--- src/rtl/hamming_secded_encoder.sv ---
`default_nettype none
// ============================================================================
// hamming_secded_encoder : sequential SECDED (16,11) encoder, byte-wide memory
// Revision 1.0
// ============================================================================
module hamming_secded_encoder #(
  parameter int W        = 8,
  parameter int NUM_MSG  = 15,
  parameter int SRC_BASE = 0,
  parameter int DST_BASE = 30
) (
  input  logic         Clk,
  input  logic         Reset,
  input  logic         Start,
  output logic         Done,
  output logic [9:0]   mem_addr,
  output logic         mem_rd_en,
  input  logic [W-1:0] mem_rd_data,
  output logic         mem_wr_en,
  output logic [W-1:0] mem_wr_data
);

  typedef enum logic [2:0] {
    S_IDLE  = 3'd0,
    S_RD_LO = 3'd1,
    S_RD_HI = 3'd2,
    S_CALC  = 3'd3,
    S_WR_LO = 3'd4,
    S_WR_HI = 3'd5,
    S_DONE  = 3'd6
  } state_t;

  localparam logic [7:0] c_LAST_MSG = 8'(NUM_MSG - 1);
  localparam logic [9:0] c_SRC_BASE = 10'(SRC_BASE);
  localparam logic [9:0] c_DST_BASE = 10'(DST_BASE);

  state_t       r_state;
  state_t       w_state_nxt;
  logic [7:0]   r_cnt;
  logic [7:0]   r_lo;
  logic [7:0]   r_cw_lo;
  logic [7:0]   r_cw_hi;

  logic [9:0]   w_msg_off;
  logic [10:0]  w_d;
  logic         w_p1;
  logic         w_p2;
  logic         w_p4;
  logic         w_p8;
  logic         w_p0;
  logic         w_unused_hi;

  assign w_msg_off = {1'b0, r_cnt, 1'b0};

  // Data bits b1..b11 map to w_d[0]..w_d[10]; hi[7:3] carry no payload.
  assign w_d         = {mem_rd_data[2:0], r_lo};
  assign w_unused_hi = ^mem_rd_data[W-1:3];

  assign w_p1 = w_d[10] ^ w_d[8] ^ w_d[6] ^ w_d[4] ^ w_d[3] ^ w_d[1] ^ w_d[0];
  assign w_p2 = w_d[10] ^ w_d[9] ^ w_d[6] ^ w_d[5] ^ w_d[3] ^ w_d[2] ^ w_d[0];
  assign w_p4 = w_d[10] ^ w_d[9] ^ w_d[8] ^ w_d[7] ^ w_d[3] ^ w_d[2] ^ w_d[1];
  assign w_p8 = ^w_d[10:4];
  assign w_p0 = (^w_d) ^ w_p1 ^ w_p2 ^ w_p4 ^ w_p8;

  always_ff @(posedge Clk or posedge Reset) begin
    if (Reset) begin
      r_state <= S_IDLE;
    end else begin
      r_state <= w_state_nxt;
    end
  end

  always_ff @(posedge Clk or posedge Reset) begin
    if (Reset) begin
      r_cnt   <= 8'd0;
      r_lo    <= 8'd0;
      r_cw_lo <= 8'd0;
      r_cw_hi <= 8'd0;
    end else begin
      case (r_state)
        S_IDLE: begin
          if (Start) begin
            r_cnt <= 8'd0;
          end
        end
        S_RD_HI: begin
          r_lo <= mem_rd_data[7:0];
        end
        S_CALC: begin
          r_cw_lo <= {w_d[3], w_d[2], w_d[1], w_p4, w_d[0], w_p2, w_p1, w_p0};
          r_cw_hi <= {w_d[10:4], w_p8};
        end
        S_WR_HI: begin
          if (r_cnt != c_LAST_MSG) begin
            r_cnt <= r_cnt + 8'd1;
          end
        end
        default: begin
        end
      endcase
    end
  end

  // Memory outputs depend only on registered state, so reset clears them at once.
  always_comb begin
    w_state_nxt = r_state;
    Done        = 1'b0;
    mem_addr    = 10'd0;
    mem_rd_en   = 1'b0;
    mem_wr_en   = 1'b0;
    mem_wr_data = '0;
    case (r_state)
      S_IDLE: begin
        if (Start) begin
          w_state_nxt = S_RD_LO;
        end
      end
      S_RD_LO: begin
        mem_rd_en   = 1'b1;
        mem_addr    = c_SRC_BASE + w_msg_off;
        w_state_nxt = S_RD_HI;
      end
      S_RD_HI: begin
        mem_rd_en   = 1'b1;
        mem_addr    = c_SRC_BASE + w_msg_off + 10'd1;
        w_state_nxt = S_CALC;
      end
      S_CALC: begin
        w_state_nxt = S_WR_LO;
      end
      S_WR_LO: begin
        mem_wr_en   = 1'b1;
        mem_addr    = c_DST_BASE + w_msg_off;
        mem_wr_data = W'(r_cw_lo);
        w_state_nxt = S_WR_HI;
      end
      S_WR_HI: begin
        mem_wr_en   = 1'b1;
        mem_addr    = c_DST_BASE + w_msg_off + 10'd1;
        mem_wr_data = W'(r_cw_hi);
        w_state_nxt = (r_cnt == c_LAST_MSG) ? S_DONE : S_RD_LO;
      end
      S_DONE: begin
        Done = 1'b1;
        if (!Start) begin
          w_state_nxt = S_IDLE;
        end
      end
      default: begin
        w_state_nxt = S_IDLE;
      end
    endcase
  end

endmodule
`default_nettype wire

--- config.mk ---
export PLATFORM = ihp-sg13g2
export DESIGN_NAME = hamming_secded_encoder
export DESIGN_NICKNAME = d
export VERILOG_FILES = /design/src/rtl/hamming_secded_encoder.sv
export SDC_FILE = /design/constraint.sdc
export NUM_CORES = 1
export LEC_CHECK = 0
export ABC_CLOCK_PERIOD_IN_PS = 1830
export BUFFER_PORTS_ARGS = -buffer_cell sg13g2_buf_1
export CORE_MARGIN = 18
export CORE_UTILIZATION = 40
export CTS_CLUSTER_SIZE = 6
export DETAILED_ROUTE_END_ITERATION = 10
export PLACE_DENSITY_LB_ADDON = 0.1
export SLEW_MARGIN = 40
export SYNTH_ARGS = -nofsm -noshare
export SYNTH_HDL_FRONTEND = slang
export SYNTH_SLANG_ARGS = --single-unit
export TNS_END_PERCENT = 10
--- constraint.sdc ---
create_clock -name Clk -period 1.83 [get_ports Clk]
set_clock_uncertainty 0.1 [all_clocks]
set_input_delay 0.366 -clock Clk [delete_from_list [all_inputs] [get_ports Clk]]
set_output_delay 0.366 -clock Clk [all_outputs]
set_load 0.01 [all_outputs]
# == Word-level counts from Yosys, hierarchy flattened ==
# Cells that the tools add are included.
# classes
add_sub_neg,4
mul,0
div,0
n_lt_le_gt_ge,0
n_eq_ne,11
shift,0
n_mux,12
bitwise_logic,21
reduce_logical,8
# op_table
op,count
$pmux 10 s4,1
$pmux 8 s2,2
$pmux 3 s7,1
$xor 1x1->1,21
$mux 8,2
$reduce_xor 11->1,1
$add 10x1->10 const B,1
$add 5x9->10 const A,1
$add 9x1->10 const B,1
$eq 3x3->1 const B,3
$mux 3,3
$add 8x1->8 const B,1
$eq 8x4->1 const B,1
$ne 8x4->1 const B,1
$reduce_xor 7->1,1
$eq 3x2->1 const B,2
$ne 2x2->1 const B,3
$reduce_or 2->1,2
$eq 3x1->1 const B,1
$logic_not 3->1,1
$mux 1,3
$reduce_and 3->1,1
$reduce_and 2->1,1
$reduce_bool 2->1,1
# totals
reg_bits,35
latch_bits,0
ramBits,0
rom_bits,0
inputBits,11
output_inout_bits,21
mem_count,0

# == Depth between registers and ports, before layout ==
# Gate-level depths: netlist (run 1).
# depth
ltp_word,10
depth_mapped,9
ltp_nobuf,7

# == Least setup slack after synthesis (run 1) ==
# Ideal clock, no wire load.
# synth_timing
path_kind,flip-flop to output port
start,register r_state[0]
end,output mem_addr[2]
arrival_ns,0.871
setup_slack_ns,0.493
path_stages_with_launch,6
path_cell_list,dfrbpq_1 -> buf_1 -> xnor2_1 -> nor2_1 -> a21o_1 -> a21o_1
# synth_via
elab_chain_cells,2
elab_cells_between_ends,5
classes_between,eq/ne (4); mux (1)
# synth_rtl
element,line_no,rtl
from (decl),37,state_t r_state;
from (signal assigned),69,r_state <= w_state_nxt;
"$eq 3x3->1, or another cell as far along",112,case (r_state)
$pmux 10 s4 *,112,
to (decl),16,"output logic [9:0] mem_addr,"
# Mark *: on every way between the ends. The rest lies on a longest branch, timed or not.

# == Final worst setup path (run 1) ==
# layout_timing
start,register r_cnt[2]
end,output mem_addr[8]
# layout_via
elab_chain_cells,3
elab_cells_between_ends,4
classes_between,add/sub (3); mux (1)
# layout_rtl
element,line_no,rtl
from (decl),39,logic [7:0] r_cnt;
from (signal assigned),95,r_cnt <= r_cnt + 8'd1;
$add 5x9->10,"133, 139",
$add 10x1->10,139,mem_addr = c_DST_BASE + w_msg_off + 10'd1;
$pmux 10 s4 *,112,
# Marked as above.

==> metrics, run 1 <==
status finished clean; Metal4 routed WL approximately 28 um; worst slack at placement 0.287 ns; Metal2 WL between 3 and 4 mm; slowest cell on the critical path dfrbpq_1; CTS tree built; Final period util about nine tenths; final setup margin 0.178 ns; worst-margin pin slew 0.267 ns; Worst setup SP type flip-flop; Vias/cell roughly 5.8; flops & latches, synth 35; max-fanout violation count 0; commonest cells after routing, fill and taps aside buf_1 (53), dfrbpq_1 (35), nand2_1 (25); vias in the first global route roughly 1700; share of cells above drive strength 1 5.17%; fmax 606 MHz; leading area contributor after synthesis dfrbpq_1; HP Class reg2reg; via count 1569; Fin. Hold Viols 0; Tap Count 0; nets about 280; Cells after Synth between 200 and 250; R2R setup slack 0.39 ns; Hold-fix buffers, CTS 0; Setup TNS 0 ns; routed wire length 6.33 mm; clock root cell buf_4; PortBufs 31; Die Wd ~130 um; post-synthesis xor/xnor area fraction 9.40%; distinct cell type count after synthesis 28; largest stage delay on the critical path 0.26 ns; total track usage approximately 5.4%; mux share of post-synthesis cell area approximately a tenth; cell leakage power approximately 320 nW; number of DRC markers in iteration 0 95; clock insertion delay at the later pin of the skew report 0.22 ns; Arr. time, crit path approximately 1.2 ns; initial core utilization 40.9%; first-pass GRT wire length 10.5 mm; Setup violations, final 0; DR DRC count 0; worst-path fanout max 7; die area 17500 um^2; Post-CTS Setup Bufs 0; most frequent CP cell a21o_1; sequential share of the synthesized area approximately 46%; Reg area around 1700 um^2; Area contributors post-synth dfrbpq_1 (46%), mux2_1 (9.8%), xnor2_1 (7.8%), o21ai_1 (5.1%), nand2_1 (4.9%); Routed WL per cell between 20 and 25 um; clk sink count 35; simple-gate area share of the yosys netlist 17.2%; max-cap violation count 0; CTS HTree Levels 3; multi-input combinational cell area roughly 1800 um^2; Filler Cell Count 568; Setup crit end kind output pin; critical path data required time ~1.4 ns; post-synth top area share 46.3%; Synth Net Count 230; unrepaired setup endpoints after global routing false; post-synthesis compound-gate area fraction 11.7%; hpwl dp about 5 mm; post-layout minimum cycle time 1.65 ns; initial antenna violation count 0; RePlAce Congestion approximately 0.47; slew margin rel. 89.4%; Synth Warn # 1; largest net degree at the start of global routing 9; TritonCTS Buffers 9; DR pass1 iterations 4; grt ovf 0; Metal3 WL approximately 3.2 mm; core area roughly 9100 um^2; Routed Antenna Nets 0; largest family of logic cells by synthesized area simple AND/OR/NAND/NOR gates; CP Class reg2out; crit-path cells nor4_2, nor2b_1, nand3_1, a21o_1, a21o_1, buf_1; syn_area_per_cell 16.9 um^2; Synth Cell Area 3710 um^2; area delta synth->final 10.3%; IR Drop Worst-Case VDD about 4.4 mV; post_cts resized 0; # diodes 0; power per standard cell area about 830 nW/um^2; clk buf depth 2; num rows 25; Die Y around 130 um; IO Pins 32; Slew Viols, Final 0; Clk pin slew, worst setup/hold paths approximately 0.04 ns; most common cell after layout, fill and taps aside buf_1
[report_power, final]
group	switching [W]	internal [W]
logic	0.000658	0.000695
clock network	0.000179	0.000188
registers	0.000170	0.00150
total	0.00101	0.00238
[final timing paths]
path | startpoint | end | cells after the start
max | r_cnt[2]$_DFFE_PP0P_ | mem_addr[8] | 6
min | r_cw_hi[0]$_DFFE_PP0P_ | r_cw_hi[0]$_DFFE_PP0P_ | 2
max reg2reg | r_cnt[1]$_DFFE_PP0P_ | r_cnt[1]$_DFFE_PP0P_ | 7
min reg2reg | r_cw_hi[0]$_DFFE_PP0P_ | r_cw_hi[0]$_DFFE_PP0P_ | 2
max in group asynchronous | Reset | r_cw_hi[0]$_DFFE_PP0P_ | 4
min in group asynchronous | Reset | r_cw_hi[2]$_DFFE_PP0P_ | 2
[per-layer routing]
layer | GRT usage, % | vias up | share of wire (%)
Metal1 | - | 867 | -
Metal2 | 12.2 | 692 | 49
Metal3 | 9.74 | 10 | 50
Metal4 | 0 | 0 | 0.44
Metal5 | 0 | - | 0
[final cells by class]
type | count | share of cell area (%)
Multi-Input combinational cell | 163 | 43.9
Sequential cell | 35 | 41.9
Timing Repair Buffer | 54 | 9.63
Clock buffer | 9 | 3.19
Inverter | 5 | 0.710
Clock inverter | 5 | 0.665
[synthesized netlist by cell type (all sizes together)]
cell	instances
a22oi	2
a21o	7
nand2b	15
and2	1
o21ai	21
inv	5
xnor2	20
xor2	4
buf	16
a221oi	1
nor3	6
nor2b	6
nor4	2
nand2	25
mux2	20
or2	2
a21oi	13
dfrbpq	35
nand3	4
nor2	11
nand4	2
and3	1
[flip-flops by register name (all words and copies together), names as in the netlist]
signal   cells
r_cnt        8
r_lo         8
r_state      3
r_cw_hi      8
r_cw_lo      8
[cells by family (layout without fill, tap and decap cells)]
logic type	after synthesis	after routing
AO/OA/AOI/OAI	44	44
XOR/XNOR	24	24
buffers and inverters	21	73
flip-flops	35	35
multiplexers	20	20
AND/OR/NAND/NOR	75	75
[critical path: cells and delay by family (launching register included)]
kind | cells | cell delay [ns]
AO/OA/AOI/OAI | 2 | 0.25
buffers and inverters | 1 | 0.09
flip-flops | 1 | 0.26
AND/OR/NAND/NOR | 3 | 0.36
[stage by stage]
stage	hold WS (ns)	instances	utilization (%)	power (W)	area, um^2
after floorplan	0.163	219	-	0.00277	3710
after global placement	0.176	257	43.2	0.00305	3920
after detailed placement	0.177	257	43.2	0.00305	3920
after CTS	0.189	271	45.0	0.00342	4080
after global routing	0.203	271	45.1	0.00364	4090
final	0.185	271	45.1	0.00339	4090
Power figures use the tool's default switching activity.
==> inputs of run 2 (changes only) <==
--- a/config.mk
+++ b/config.mk
@@ -5,7 +5,7 @@
 export SDC_FILE = /design/constraint.sdc
 export NUM_CORES = 1
 export LEC_CHECK = 0
-export ABC_CLOCK_PERIOD_IN_PS = 1830
+export ABC_CLOCK_PERIOD_IN_PS = 1700
 export BUFFER_PORTS_ARGS = -buffer_cell sg13g2_buf_1
 export CORE_MARGIN = 18
 export CORE_UTILIZATION = 40
==> constraint.sdc (replaced) <==
create_clock -name Clk -period 1.7 [get_ports Clk]
set_clock_uncertainty 0.1 [all_clocks]
set_input_delay 0.34 -clock Clk [delete_from_list [all_inputs] [get_ports Clk]]
set_output_delay 0.34 -clock Clk [all_outputs]
set_load 0.01 [all_outputs]
==> metrics, run 2 (synthesis results as in run 1) <==
Sw Share 30.2% (+0.45 points); DR pass1 iterations 4 (unchanged); IR Drop Worst-Case VDD 7.01 mV (+58%); Setup TNS 0 ns (unchanged); via count 1596 (+1.7%); Hold-fix buffers, CTS 0 (unchanged); R2R setup slack 0.24 ns (-0.15 ns); CTS tree built; clk buf depth 2 (unchanged); Fin. Hold Viols 0 (unchanged); # diodes 0 (unchanged); initial antenna violation count 0 (unchanged); status finished clean; critical path data required time 1.26 ns (-0.10 ns); Tot Pwr 0.00369 W (+9.0%); fmax roughly 630 MHz; Setup crit end kind output pin; share of cells above drive strength 1 6.18% (+1.0 points); post-layout minimum cycle time around 1.6 ns; internal power 0.00258 W (+8.3%); clock root cell buf_4; HP Class reg2reg; origin of the critical flop-to-flop path r_cnt[1]$_DFFE_PP0P_; cell leakage power 324 nW (-0.29%); Flop pwr share 48.5% (-0.8 points); largest net degree at the start of global routing 9 (unchanged); total track usage 5.49% (+0.064 points); worst-margin pin slew 0.309 ns (+0.0421 ns); grt ovf 0 (unchanged); Clk pin slew, worst setup/hold paths 0.05 ns (about the same); Setup violations, final 0 (unchanged); routed wire length 6.50 mm (+2.6%); clock insertion delay at the later pin of the skew report 0.23 ns (about the same); Die Y 132 um (unchanged); initial core utilization 40.9% (unchanged); commonest cells after routing, fill and taps aside buf_1 (55), dfrbpq_1 (35), nand2_1 (25); Arr. time, crit path 1.14 ns (-0.05 ns); TritonCTS Buffers 9 (unchanged); DR DRC count 0 (unchanged); CP Class reg2out; area delta synth->final 11.3%; first-pass GRT wire length 10.4 mm (-0.83%); Die Wd 132 um (unchanged); fin util 45.5% (+0.40 points); Vias/cell 5.80 (+0.24%); final setup margin 0.122 ns (-0.0567 ns); vias in the first global route 1681 (-0.83%); core area 9070 um^2 (unchanged); Routed Antenna Nets 0 (unchanged); share of total power in combinational logic 40.5% (+0.6 points); PortBufs 31 (unchanged); Final period util between 90 and 100%; Worst Hold End r_cw_hi[0]$_DFFE_PP0P_; Hold Path Stages 2 (unchanged); Tap Count 0 (unchanged); worst slack at placement 0.147 ns (-0.140 ns); worst r2r dst r_cnt[1]$_DFFE_PP0P_; Worst Reg-to-Reg Cells 7 (unchanged); Clock power frac 11.0% (+0.2 points); Routed WL per cell 23.6 um (+1.1%); nets 283 (+1.4%); RePlAce Congestion 0.474 (+0.38%); worst hold slack 0.190 ns (+0.00497 ns); power per standard cell area 895 nW/um^2 (+8.0%); clk sink count 35 (unchanged); Filler Cell Count 568 (unchanged); most common cell after layout, fill and taps aside buf_1; CTS HTree Levels 3 (unchanged); num rows 25 (unchanged); max-cap violation count 0 (unchanged); Post-CTS Setup Bufs 0 (unchanged); Slew Viols, Final 0 (unchanged); hpwl dp 5.04 mm (+3.7%); Sw Pwr 0.00111 W (+11%); max-fanout violation count 0 (unchanged); die area 17500 um^2 (unchanged); IO Pins 32 (unchanged); Worst setup SP type flip-flop; hold wc startpoint r_cw_hi[0]$_DFFE_PP0P_; number of DRC markers in iteration 0 80 (-16%); unrepaired setup endpoints after global routing false; worst-path fanout max 6 (-1); slew margin rel. 87.7% (-1.7 points)
[run 2: layer usage]
metal	track usage, %	part of all wire (%)	wire length (um)	vias to the layer above
Metal1	-	-	-	872
Metal2	12.7	49	3210	716
Metal3	9.62	50	3260	8
Metal4	0	0.35	23	0
Metal5	0	0	0	-
[run 2: worst max-delay path by stage]
stage / startpoint / end / slack [ns] / depth (start not counted)
detailed placement: mem_rd_data[2] / r_cw_lo[0]$_DFFE_PP0P_ / 0.15 / 7
global route: r_cnt[0]$_DFFE_PP0P_ / mem_addr[8] / 0.005 / 6
CTS: r_cnt[2]$_DFFE_PP0P_ / mem_addr[8] / 0.04 / 6
global placement: r_cnt[0]$_DFFE_PP0P_ / mem_addr[8] / 0.23 / 6
finish: r_cnt[0]$_DFFE_PP0P_ / mem_addr[8] / 0.12 / 6
floorplan: r_state[0]$_DFFE_PP0P_ / mem_addr[2] / 0.39 / 5
[run 2: stage by stage]
stage	instances	area, um^2
after floorplan	219	3710
after global placement	261	3950
after detailed placement	261	3950
after CTS	275	4120
after global routing	275	4130
final	275	4130
[run 2: critical path, stage by stage, from the launching register on]
cell and delay [ns]:
dfrbpq_1 0.23, nor4_2 0.22, nor2b_2 0.09, nand3_1 0.07, a21o_1 0.11, a21o_1 0.10
buf_1 0.09
[run 2: area by class of cell]
class	instances	area (um^2)	share of cell area [%]
multi-input combinational	163	1800	43.6
timing repair buffer	58	426	10.3
sequential	35	1710	41.6
clock buffer	9	131	3.17
inverter	5	29.0	0.704
clock inverter	5	27.2	0.660
[run 2: power by group through the flow]
stage / Combinational [W] / Sequential (W) / Clock (W)
5_1_grt: 0.00167 / 0.00183 / 0.000454
4_1_cts: 0.00151 / 0.00180 / 0.000418
3_5_place_dp: 0.00150 / 0.00181 / 0
3_3_place_gp: 0.00149 / 0.00181 / 0
6_report: 0.00150 / 0.00179 / 0.000406
2_1_floorplan: 0.00124 / 0.00174 / 0
[run 2: timing repair]
| item | in CTS | in global routing |
|---|---|---|
| hold endpoints to repair | 0 | 0 |
| gates resized for setup | 1 | 3 |
| setup endpoints to repair | 1 | 11 |
==> inputs of run 3 (changes only) <==
--- a/config.mk
+++ b/config.mk
@@ -6,12 +6,13 @@
 export NUM_CORES = 1
 export LEC_CHECK = 0
 export ABC_CLOCK_PERIOD_IN_PS = 1700
-export BUFFER_PORTS_ARGS = -buffer_cell sg13g2_buf_1
 export CORE_MARGIN = 18
 export CORE_UTILIZATION = 40
 export CTS_CLUSTER_SIZE = 6
 export DETAILED_ROUTE_END_ITERATION = 10
+export DONT_BUFFER_PORTS = 1
 export PLACE_DENSITY_LB_ADDON = 0.1
+export RECOVER_POWER = 100
 export SLEW_MARGIN = 40
 export SYNTH_ARGS = -nofsm -noshare
 export SYNTH_HDL_FRONTEND = slang
==> metrics, run 3 (synthesis results as in run 1) <==
num rows 25 (unchanged); status finished clean; initial core utilization 40.9% (unchanged); IR Drop Worst-Case VDD 4.10 mV (-41%); Tap Count 0 (unchanged); total track usage 5.44% (-0.052 points); power per standard cell area 935 nW/um^2 (+4.4%); IO Pins 32 (unchanged); initial antenna violation count 0 (unchanged); Cell Area, Placed 3700 um^2 (-6.2%); nets 249 (-12%); Hold-fix buffers, CTS 0 (unchanged); commonest cells after routing, fill and taps aside dfrbpq_1 (35), nand2_1 (25), buf_1 (22); vias in the first global route 1555 (-7.5%); clock root cell buf_4; Routed WL per cell 26.8 um (+13%); hpwl dp 5.09 mm (+1.1%); Final period util 93.3% (+0.48 points); Vias/cell 6.30 (+8.6%); worst-margin pin slew 0.273 ns (-0.0362 ns); WP buf/inv 4 (+3); HP Class in2reg; Arr. time, crit path 1.15 ns (about the same); worst-path fanout max 8 (+2); post-layout minimum cycle time 1.59 ns (+0.00813 ns); largest net degree at the start of global routing 9 (unchanged); Setup crit end kind output pin; Die Wd 132 um (unchanged); PortBufs 0 (-100%); most common cell after layout, fill and taps aside dfrbpq_1; Routed Antenna Nets 0 (unchanged); crit-path cells buf_2, nand2b_1, inv_2, buf_2, o21ai_1, nand2b_1, a22oi_1, inv_1; area delta synth->final 4.26%; largest stage delay on the critical path 0.20 ns (-0.03 ns); Setup violations, final 0 (unchanged); routed wire length 6.45 mm (-0.66%); grt ovf 0 (unchanged); fin area 3860 um^2 (-6.3%); TritonCTS Buffers 9 (unchanged); final setup margin 0.114 ns (-0.00813 ns); share of cells above drive strength 1 5.81% (-0.37 points); clock insertion delay at the later pin of the skew report 0.23 ns (about the same); max-cap violation count 0 (unchanged); critical path data required time 1.26 ns (about the same); core area 9070 um^2 (unchanged); Post-CTS Setup Bufs 0 (unchanged); DR DRC count 0 (unchanged); clk sink count 35 (unchanged); fmax 630 MHz (-0.51%); unrepaired setup endpoints after global routing false; worst slack at placement 0.302 ns (+0.155 ns); # diodes 0 (unchanged); max-fanout violation count 0 (unchanged); Worst setup SP type flip-flop; cell family with most CP delay buffers and inverters; Fin. Hold Viols 0 (unchanged); Die Y 132 um (unchanged); Clk pin slew, worst setup/hold paths 0.04 ns (about the same); Final Non-Filler Cells 241 (-12%); number of DRC markers in iteration 0 117 (+46%); total placed cells including tap cells 227 (-13%); via count 1519 (-4.8%); slowest cell on the critical path dfrbpq_1; Setup TNS 0 ns (unchanged); RePlAce Congestion 0.473 (-0.27%); Filler Cell Count 552 (-2.8%); slew margin rel. 89.1% (+1.4 points); first-pass GRT wire length 10.2 mm (-2.1%); fin util 42.6% (-2.9 points); CP Class reg2out; CTS HTree Levels 3 (unchanged); die area 17500 um^2 (unchanged); Slew Viols, Final 0 (unchanged); CTS tree built; clk buf depth 2 (unchanged); cell leakage power 343 nW (+6.1%); DR pass1 iterations 4 (unchanged)
-- run 3: layout make-up --
class	count	area (um^2)	share of cell area, %
multi-input cells	163	1790	46.2
flip-flops and latches	35	1710	44.4
repair buffers	24	178	4.60
clock buffers	9	131	3.38
inverters	5	29.0	0.751
clock inverters	5	27.2	0.704
-- run 3: worst paths after layout --
check	startpoint	end	slack [ns]	depth (start not counted)
setup / recovery	r_state[1]$_DFFE_PP0P_	mem_addr[3]	0.11	8
max in group asynchronous	Reset	r_cw_hi[4]$_DFFE_PP0P_	0.84	3
setup reg to reg	r_cnt[1]$_DFFE_PP0P_	r_cnt[7]$_DFFE_PP0P_	0.27	7
hold reg to reg	r_cw_hi[0]$_DFFE_PP0P_	r_cw_hi[0]$_DFFE_PP0P_	0.19	2
min in group asynchronous	Reset	r_cw_hi[3]$_DFFE_PP0P_	0.26	1
hold / removal	mem_rd_data[3]	r_lo[3]$_DFFE_PP0P_	0.14	1
-- run 3: metal layers --
layer / up-vias / track usage (%) / wire (um)
Metal1: 803 / - / -
Metal2: 700 / 13.4 / 3330
Metal3: 16 / 8.93 / 3080
Metal4: 0 / 0 / 42
Metal5: - / 0 / 0
-- run 3: power breakdown --
group | internal (W) | switching (W)
combinational | 0.000703 | 0.000704
sequential | 0.00161 | 0.000192
clock | 0.000202 | 0.000197
total | 0.00252 | 0.00109
-- run 3: stage by stage --
stage	hold WS (ns)	total power [W]
final	0.138	0.00361
after global placement	0.178	0.00319
after CTS	0.127	0.00364
after detailed placement	0.181	0.00323
after global routing	0.107	0.00386
after floorplan	0.163	0.00298
-- run 3: timing repair --
action / in CTS / in global routing
setup endpoints to repair: 0 / 5
hold endpoints to repair: 0 / 0
gates resized for setup: 0 / 3
